===== src/rtl/adc_stim_gen.sv =====
// adc_stim_gen: multi-channel ADC sample generator (wrap/saturate/triangle/LFSR) with round-robin valid/ready output.
// Define ADC_STIM_CHAN_OFFSET_EN to offset each channel's reset/restart value by its channel index.
module adc_stim_gen #(
  parameter int          DWIDTH    = 32,
  parameter int          NCHAN     = 4,
  parameter int          CHW       = 4,
  parameter int          RESET_VAL = 1,
  parameter logic [31:0] POLY      = 32'h80200003
) (
  input  logic              clock,
  input  logic              reset,
  input  logic              enable,
  input  logic              restart,
  input  logic [1:0]        mode,
  input  logic [15:0]       period,
  input  logic [DWIDTH-1:0] step,
  input  logic [DWIDTH-1:0] start_val,
  output logic [DWIDTH-1:0] sample_data,
  output logic [CHW-1:0]    sample_chan,
  output logic              sample_valid,
  input  logic              sample_ready,
  output logic [15:0]       drop_count
);
  localparam int IW = NCHAN > 1 ? $clog2(NCHAN) : 1;
  localparam logic [DWIDTH-1:0] POLY_W = DWIDTH'(POLY);
`ifdef ADC_STIM_CHAN_OFFSET_EN
  localparam int OFF = 1;
`else
  localparam int OFF = 0;
`endif
  logic [15:0]       cnt_q, cnt_d, p_m1, drop_q, drop_d;
  logic [CHW-1:0]    ptr_q, ptr_d, chan_q, chan_d;
  logic [DWIDTH-1:0] acc_q [NCHAN];
  logic [NCHAN-1:0]  dir_q;
  logic [DWIDTH-1:0] acc_cur, acc_nxt, data_q, data_d;
  logic [DWIDTH:0]   sum;
  logic              dir_cur, dir_nxt, tick, free, take, drop, valid_q, valid_d;
  assign p_m1    = period == 16'd0 ? 16'd0 : period - 16'd1;
  assign tick    = enable && cnt_q >= p_m1;
  assign free    = !valid_q || sample_ready;
  assign take    = tick && !restart && free;
  assign drop    = tick && !restart && !free;
  assign acc_cur = acc_q[ptr_q[IW-1:0]];
  assign dir_cur = dir_q[ptr_q[IW-1:0]];
  assign sum     = {1'b0, acc_cur} + {1'b0, step};
  always_comb begin
    acc_nxt = sum[DWIDTH-1:0];
    dir_nxt = dir_cur;
    case (mode)
      2'b01: acc_nxt = sum[DWIDTH] ? '1 : sum[DWIDTH-1:0];
      2'b10: begin
        if (!dir_cur && sum[DWIDTH]) begin
          dir_nxt = 1'b1;
          acc_nxt = acc_cur - step;
        end else if (dir_cur) begin
          dir_nxt = acc_cur >= step;
          acc_nxt = acc_cur < step ? sum[DWIDTH-1:0] : acc_cur - step;
        end
      end
      2'b11: acc_nxt = acc_cur == '0 ? DWIDTH'(1) : (acc_cur >> 1) ^ (acc_cur[0] ? POLY_W : '0);
      default: ;
    endcase
  end
  always_comb begin
    cnt_d   = restart ? 16'd0 : !enable ? cnt_q : tick ? 16'd0 : cnt_q + 16'd1;
    ptr_d   = restart ? '0 : !take ? ptr_q : ptr_q == CHW'(NCHAN - 1) ? '0 : ptr_q + CHW'(1);
    valid_d = take || (valid_q && !sample_ready);
    data_d  = take ? acc_cur : data_q;
    chan_d  = take ? ptr_q : chan_q;
    drop_d  = drop && drop_q != 16'hFFFF ? drop_q + 16'd1 : drop_q;
  end
  always_ff @(posedge clock) begin
    if (reset) begin
      cnt_q   <= '0;
      ptr_q   <= '0;
      dir_q   <= '0;
      valid_q <= 1'b0;
      data_q  <= '0;
      chan_q  <= '0;
      drop_q  <= '0;
      for (int k = 0; k < NCHAN; k++) acc_q[k] <= DWIDTH'(RESET_VAL + OFF * k);
    end else begin
      cnt_q   <= cnt_d;
      ptr_q   <= ptr_d;
      valid_q <= valid_d;
      data_q  <= data_d;
      chan_q  <= chan_d;
      drop_q  <= drop_d;
      if (restart) begin
        dir_q <= '0;
        for (int k = 0; k < NCHAN; k++) acc_q[k] <= start_val + DWIDTH'(OFF * k);
      end else if (take) begin
        acc_q[ptr_q[IW-1:0]] <= acc_nxt;
        dir_q[ptr_q[IW-1:0]] <= dir_nxt;
      end
    end
  end
  assign sample_data  = data_q;
  assign sample_chan  = chan_q;
  assign sample_valid = valid_q;
  assign drop_count   = drop_q;
endmodule


===== config.mk =====
export PLATFORM = ihp-sg13g2
export DESIGN_NAME = adc_stim_gen
export DESIGN_NICKNAME = d
export VERILOG_FILES = /design/src/rtl/adc_stim_gen.sv
export SDC_FILE = /design/constraint.sdc
export NUM_CORES = 1
export LEC_CHECK = 0
export BUFFER_PORTS_ARGS = -buffer_cell sg13g2_buf_2
export CAP_MARGIN = 20
export CORE_MARGIN = 20
export CORE_UTILIZATION = 55
export DETAILED_ROUTE_END_ITERATION = 10
export GPL_TIMING_DRIVEN = 0
export PLACE_DENSITY = 0.75
export SETUP_SLACK_MARGIN = 0.4
export SYNTH_ARGS = -nofsm -noshare
export SYNTH_HDL_FRONTEND = slang
export SYNTH_SLANG_ARGS = --single-unit

===== constraint.sdc =====
create_clock -name clock -period 2.9 [get_ports clock]
set_input_delay 0.29 -clock clock [delete_from_list [all_inputs] [get_ports clock]]
set_output_delay 0.29 -clock clock [all_outputs]
set_load 0.01 [all_outputs]

Word level (Yosys, flattened, before mapping) --
Memory sizes are Yosys's and may differ from the RTL's. A register that Yosys moved wholly into a read port is not among the register bits. Cells that the tools add are included.
Operators by class: equal/unequal tests 5, reductions and logical operators 19, $add $sub $neg 6, order comparisons 5, multiplexer cells 36, bitwise logic cells 5
Operators with widths (count):
- two-way mux 32 bit | 11
- one-hot mux 32 bit (3 select lines) | 1
- adder 32 x 32 -> 33 bit | 1
- adder 16 x 1 -> 16 bit, second input constant | 2
- >= comparator 32 bit | 1
- logical NOT 32 bit | 1
- less-than comparator 32 bit | 1
- two-way mux 16 bit | 2
- OR reduction 32 bit | 1
- subtractor 32 bit | 1
- XOR 31 x 32 -> 32 bit | 1
- >= comparator 16 bit | 1
- logical NOT 16 bit | 1
- != test 16 bit, second input constant | 1
- subtractor 16 x 1 -> 16 bit, second input constant | 1
- two-way mux 1 bit | 15
- logical AND 1 bit | 8
- two-way mux 2 bit | 3
- logical NOT 1 bit | 5
- adder 4 x 1 -> 4 bit, second input constant | 1
- bitwise mux 4 bit | 1
- == test 2 bit, second input constant | 2
- == test 4 x 2 -> 1 bit, second input constant | 1
- two-way mux 4 bit | 1
- other kinds (8) | 12
Storage, ports and cells: memories kept 1, RAM bits 128, word-level logic and storage cells 84, register bits after elaboration 77
Memories:
- acc_q | depth 4, bits a word 32, read ports 1, clocked after Yosys merged registers in 1, wr ports 4, RTL line 33 | logic [DWIDTH-1:0] acc_q [NCHAN];

Logic depth before layout (Yosys ltp) --
Gate-level depths: netlist (run 1).
depth in word-level cells 12, gate-level depth with buffers 25, gate-level depth less buffers 13

Worst setup path after synthesis (run 1) --
Ideal clock, no wire load.
path kind register to register, start point register with a tool-made name, end point memory acc_q[1][21], period minus slack after synthesis 2.618 ns, buffers on the path 7, cell stages (with the launch flop) 21, path slack 0.282 ns, arrival 2.495 ns, cell sequence dfrbpq_1 -> buf_16 -> buf_16 -> mux4_1 -> buf_8 -> xnor2_1 -> nor4_2 -> nand4_1 -> a221oi_1 -> buf_4 -> nor4_2 -> o21ai_1 -> buf_4 -> nand3_1 -> o21ai_1 -> buf_8 -> a221oi_1 -> or4_1 -> buf_4 -> a221oi_1 -> nor2_1
RTL lines (RTL line):
- end, declared | 33

==> flow_summary_export.csv, run 1 <==
group,metric,value,unit
power,power_density,210,nW/um^2
setup_path,end_kind,"flop",
grt,grt-ovfl-total,0,
die,boundaryPins,140,
timing,finalCritPeriodShare,124,%
run_status,violations,"setup timing",
setup_path,worstPathRequired,3080,ps
timing,drv_fanout,0,
finish,syn2layout_area_growth,25.6,%
drt,drt_pass1_iterations,4,
grt,antenna_found_initial,0,
synthesis,ys_ff_latch,207,
cts,clk_pin_slew,30,ps
synthesis,synth.avg_cell_area,14.0,um^2
power,power_switching,1.67,mW
timing,slew_headroom,81.3,%
setup_path,r2r-end,"acc_q[2][16]",
timing,rsz0062_at_grt,"yes",
die,initial_core_util,55.8,%
setup_path,cp.depth,26,
cts,cts_root_buffer,"buf_8",
synthesis,synthesis.area,29100,um^2
hold_path,whs_endpoint,"acc_q[2][14]",
timing,fin_worst_skew,14.1,ps
drt,ant_nets,0,
drt,vias,18000,
setup_path,crit_path_max_incr_delay,330,ps
cts,clkSinkCount,207,
setup_path,critPathKind,"reg -> reg",
drt,wl_per_cell,33.4,um
setup_path,crit_buf_inv,13,
synthesis,syn_inst,2073,
finish,final_cell_area,36500,um^2
cts,htree_levels,2,
die,row_count,60,
die,core_area,52000,um^2
timing,fmax,277,MHz
power,total_power,7.66,mW
die,die_h,270,um
power,switching_share,21.8,%
place,dp_hpwl,69000,um
synthesis,synth_top_area_share,34.9,%
cts,cts.path.max_buffers,3,
cts,cts_hold_buf,0,
die,tap_cells,0,
finish,antenna_cells,0,
power,combinationalPowerShare,16.1,%
synthesis,synthFlopType,"dfrbpq_1",
finish,utilization,70.1,%
setup_path,slowest_stage,"a221oi_1",
finish,seq_area,10100,um^2
drt,routed_wl,88400,um
grt,track_usage,15.5,%
timing,slew_viol_final,0,
timing,fin_worst_hold_slack,212,ps
timing,timing_worst_slew_pin_value,469,ps
drt,dr_wl_metal4,10600,um
synthesis,synth_top_area_cell,"dfrbpq_1",
setup_path,r2r_setup_slack,-710,ps
synthesis,synth.distinct_cells,38,
grt,grt_pass1_wl,129000,um
finish,multiInputGateArea,16200,um^2
setup_path,rr_worst_depth,26,
setup_path,cpMostUsedCell,"buf_16",
flow_run,max-cap-violations,0,
timing,setup_viol,141,
place,port_buffers,99,
drt,top_layer,"Metal5",
grt,grt_max_degree,9,
place,gp_congestion,0.530,
drt,wirelength_metal2,38100,um
place,dp_slack,-2550,ps
hold_path,worstHoldStart,"start_val[14]",
setup_path,critPathTopFamily,"buffers and inverters",
die,die_w,270,um
finish,drive_gt1_share,16.8,%
power,leakage,1210,nW
cts,cts_buffers,31,
drt,routed-wl-metal3,39300,um
hold_path,min_path_cells,3,
synthesis,yosysWarnings,1,
setup_path,worst-endpoint-arrival,3790,ps
finish,nets,2737,
timing,hold_violations,0,
grt,grt_pass1_vias,17100,
power,vdd_ir_drop_max,0.00497,V
drt,drc_errors,0,
timing,worst_slack,-707,ps
hold_path,hp-class,"in -> reg",
timing,fin_crit,3610,ps
cts,cts_tree,"built",
synthesis,synth.most_common_cell,"o21ai_1",
power,clkPwrFrac,31.5,%
drt,vias_per_cell,6.80,
cts,insertion_delay,320,ps
setup_path,crit_fanout,7,
synthesis,synth_area_leaders,"dfrbpq_1 (35%), o21ai_1 (7.2%), nand2_1 (5.4%)",
run_status,status,"complete, but fails checks",
finish,nFillCells,2598,
synthesis,yosys-top-cells-count,"o21ai_1 (231), nand2_1 (217), dfrbpq_1 (207)",
setup_path,worst_setup_path_start_kind,"flop",
synthesis,ys_seq_area_share,34.9,%
power,pwr-share-seq,52.3,%
power,intPower,5.99,mW
place,place_area,32400,um^2
die,die_area,72800,um^2
drt,drtIter0Drc,1601,
## cell usage in the layout, fill, tap and decap left out, types with 11 or more instances in the layout
cell      synthesis  routed
a21o_1           39      38
a21oi_1         156     144
a21oi_2           9      21
a221oi_1         52      52
a22oi_1         124     124
and2_1           56      55
and3_1           21      21
buf_1           148     278
buf_16            4      51
buf_2            65     203
buf_4            31      37
buf_8            14      64
dfrbpq_1        207     205
inv_1            81      81
mux4_1           33      33
nand2_1         217     206
nand2_2           0      11
nand2b_1         42      38
nand3_1          62      62
nand3b_1         12      12
nand4_1          19      19
nor2_1          143     133
nor2_2            3      13
nor2b_1          34      32
nor3_1           62      45
nor3_2            2      19
nor4_1           25      22
nor4_2            9      12
o21ai_1         231     231
or2_1            43      43
or3_1            12      12
tiehi             1     207
xnor2_1          70      70
xor2_1           22      22
## area by class of cell
cell class	instances	share of cell area, %
multi-input combinational	1521	44.3
clock buffer	33	3.80
timing repair buffer	338	10.3
buffer	262	8.41
tie	207	4.12
inverter	82	1.23
sequential	207	27.8
clock inverter	1	0.0149
## layer usage
layer,track usage [%],vias up
Metal4,3.04,47
Metal1,-,8388
Metal5,0.0850,-
Metal3,24.5,1270
Metal2,35.6,8310
## cells by family after synthesis
kind of cell | after synthesis | share of synthesized area, %
multiplexers | 41 | 4.83
flip-flops | 207 | 34.9
other | 1 | 0.0250
buffers and inverters | 344 | 10.6
XOR/XNOR | 92 | 4.60
AO/OA/AOI/OAI | 611 | 21.5
AND/OR/NAND/NOR | 777 | 23.6
## worst register-to-register path, stage delays in order, from the launching register on
cell	delay [ps]
dfrbpq_2	200
buf_16	80
buf_16	70
buf_16	70
buf_16	70
buf_8	80
mux4_1	310
buf_2	140
xnor2_1	100
buf_4	110
nor4_1	270
nor2_1	90
a21oi_1	170
o21ai_1	90
buf_2	100
nor3_1	130
a221oi_1	120
buf_4	110
o21ai_1	140
buf_8	120
buf_1	80
buf_8	80
nor2_1	30
or2_1	110
a221oi_1	330
buf_2	210
o21ai_1	70
## power groups by stage
| stage | Combinational [mW] | Sequential [mW] | Clock, mW |
|---|---|---|---|
| detailed placement | 1.02 | 4.04 | 0 |
| global route | 1.31 | 4.01 | 2.50 |
| global placement | 0.957 | 4.03 | 0 |
| finish | 1.24 | 4.01 | 2.42 |
| floorplan | 0.693 | 4.03 | 0 |
| CTS | 1.14 | 4.01 | 2.40 |
## sequential cells by signal, indices dropped and copies added, names as in the netlist, named ones only
| name | flops |
|---|---|
| sample_data | 32 |
| drop_count | 16 |
| sample_valid | 1 |
| ptr_q | 4 |
| dir_q | 4 |
| cnt_q | 16 |
| sample_chan | 4 |
| acc_q | 128 |
## repair_timing
action	4_1_cts	5_1_grt
resized for setup	223	58
setup endpoints to repair	197	205
setup buffers	92	24
pin swaps	96	60
## per-stage QoR
step | TNS, ps | std cells
2_1_floorplan | 0 | 2279
3_3_place_gp | -41390 | 2378
3_5_place_dp | -313820 | 2501
4_1_cts | -56780 | 2627
5_1_grt | -102300 | 2651
6_report | -70730 | 2651
## worst max-delay path by stage
stage,from,end,slack [ps]
floorplan,flop,acc_q[2][21],330
global placement,flop,acc_q[3][18],-560
detailed placement,flop,acc_q[2][18],-2550
CTS,flop,acc_q[3][18],-590
global route,flop,acc_q[2][16],-890
finish,flop,acc_q[2][16],-710
Note: power is estimated with default switching activity, not from simulation.
==> inputs of run 2 (changes only) <==
Settings changed: ABC_CLOCK_PERIOD_IN_PS set to 2900, SKIP_CTS_REPAIR_TIMING set to 1.
==> run 2 against run 1 <==
  * The flow still finishes with violations (setup timing)
  * Wire length grew 0.55%
  * Clock power is essentially flat
  * Register-to-register slack lost 140 ps
  * Fmax shrank 3.7%
  * First-iteration DRC count shrank 0.37%
  * Critical path type unchanged
  * Largest power group unchanged
  * Cell count grew 0.26%
  * Die area is the same
  * Setup slack lost 140 ps
==> flow_summary_export.csv, run 2 (synthesized netlist as in run 1, its figures left out) <==
group,metric,value,unit
hold_path,min_path_cells,3,
power,leakage,1190,nW
place,dp_slack,-2550,ps
run_status,status,"complete, but fails checks",
power,power_density,206,nW/um^2
grt,top_usage_layer,"Metal2",
timing,timing_worst_slew_pin_value,463,ps
timing,rsz0062_at_grt,"yes",
timing,fin_worst_skew,14.9,ps
place,port_buffers,99,
die,initial_core_util,55.8,%
finish,layout_common_cells,"buf_1 (285), o21ai_1 (231), tiehi (207)",
grt,grt_pass1_vias,16500,
finish,drive_gt1_share,18.8,%
grt,grt_use_metal3,24.3,%
hold_path,whs_endpoint,"acc_q[2][14]",
setup_path,worstPathRequired,3080,ps
timing,setup_viol,132,
hold_path,hp-class,"in -> reg",
grt,grt_pass1_wl,124000,um
finish,largest_register,"acc_q",
finish,antenna_cells,0,
die,boundaryPins,140,
cts,cts_tree,"built",
timing,fin_crit,3750,ps
power,vdd_ir_drop_max,0.00518,V
setup_path,r2r_setup_slack,-850,ps
grt,track_usage,14.9,%
place,gp_congestion,0.530,
finish,syn2layout_area_growth,27.9,%
cts,cts.path.max_buffers,3,
drt,ant_nets,0,
die,die_area,72800,um^2
timing,slew_headroom,81.5,%
cts,htree_levels,2,
setup_path,r2r-end,"acc_q[3][24]",
grt,antenna_found_initial,0,
die,tap_cells,0,
drt,drt_pass1_iterations,5,
timing,fin_worst_hold_slack,208,ps
timing,worst_slack,-845,ps
die,die_h,270,um
timing,fmax,267,MHz
drt,drtIter0Drc,1595,
grt,grt_use_metal2,34.2,%
finish,final_cell_area,37200,um^2
cts,cts_buffers,31,
finish,final_common_cell,"buf_1",
drt,drc_errors,0,
cts,clkSinkCount,207,
cts,cts_root_buffer,"buf_8",
timing,hold_violations,0,
place,dp_hpwl,69000,um
setup_path,crit_fanout,8,
run_status,violations,"setup timing",
grt,grt-ovfl-total,0,
drt,vias,18100,
die,die_w,270,um
finish,largest_reg_flops,128,
drt,wl_per_cell,33.4,um
place,place_area,32400,um^2
die,core_area,52000,um^2
timing,finalCritPeriodShare,129,%
drt,routed_wl,88900,um
setup_path,worst_setup_path_start_kind,"flop",
drt,vias_per_cell,6.81,
finish,utilization,71.4,%
setup_path,worst-endpoint-arrival,3920,ps
cts,clk_pin_slew,30,ps
flow_run,max-cap-violations,0,
finish,nets,2744,
hold_path,worstHoldStart,"start_val[14]",
timing,drv_fanout,0,
setup_path,end_kind,"flop",
setup_path,rr_worst_depth,27,
power,total_power,7.65,mW
die,row_count,60,
setup_path,critPathKind,"reg -> reg",
grt,grt_max_degree,9,
grt,grt_util_metal4,2.37,%
timing,slew_viol_final,0,
cts,insertion_delay,320,ps
[run 2: changes by cell type in the layout (fill, tap and decap cells not counted), moves of 7 or more]
cell	change
nand2_1	-31
buf_4	+7
nand2_2	+31
a21oi_2	+17
buf_16	+11
buf_1	+7
buf_2	-13
a21oi_1	-17
[run 2: layout make-up]
class                   instances  area (um^2)
fillers                      2498        14900
multi-input cells            1521        16400
plain buffers                 262         3170
repair buffers                345         4080
tie cells                     207         1500
clock inverters                 1         5.44
flip-flops and latches        207        10100
inverters                      82          448
clock buffers                  33         1390
[run 2: critical path, cell delays in order (launching register included)]
cell      delay, ps
dfrbpq_2        190
buf_16           80
buf_16           80
buf_16           80
buf_4            70
mux4_1          210
buf_4           110
buf_2           130
inv_2            90
a221oi_1        210
buf_1           130
nor4_1           50
a221oi_1        170
buf_2           150
nand3_1          80
buf_2           150
a22oi_1         120
a221oi_1        120
buf_4           110
buf_1            70
o21ai_1         130
buf_8           120
buf_16           70
buf_1           120
o21ai_1         100
a221oi_1        370
buf_2           210
o21ai_1          80
[run 2: layer usage]
layer   vias up  part of all wire [%]  wire (um)
Metal2     8371                    45      39600
Metal5        -                  0.68        608
Metal1     8409                     -          -
Metal4       70                    11       9510
Metal3     1258                    44      39200
[run 2: power by group]
part | switching, mW | total, mW | internal, mW
sequential | 0.0363 | 4.01 | 3.97
combinational | 0.746 | 1.22 | 0.477
clock | 0.893 | 2.42 | 1.52
total | 1.67 | 7.65 | 5.97
[run 2: stage by stage]
stage	TNS (ps)	std cells
global placement	-41390	2378
CTS	-300830	2535
finish	-81930	2658
floorplan	0	2279
detailed placement	-313820	2501
global route	-101780	2658
[run 2: worst max-delay path by stage]
stage                               to  cells after the start  startpoint
after global placement    acc_q[3][18]                     20        flop
after floorplan           acc_q[2][21]                     20        flop
after detailed placement  acc_q[2][18]                     26        flop
after CTS                 acc_q[2][18]                     26        flop
final                     acc_q[3][24]                     27        flop
after global routing      acc_q[1][17]                     25        flop
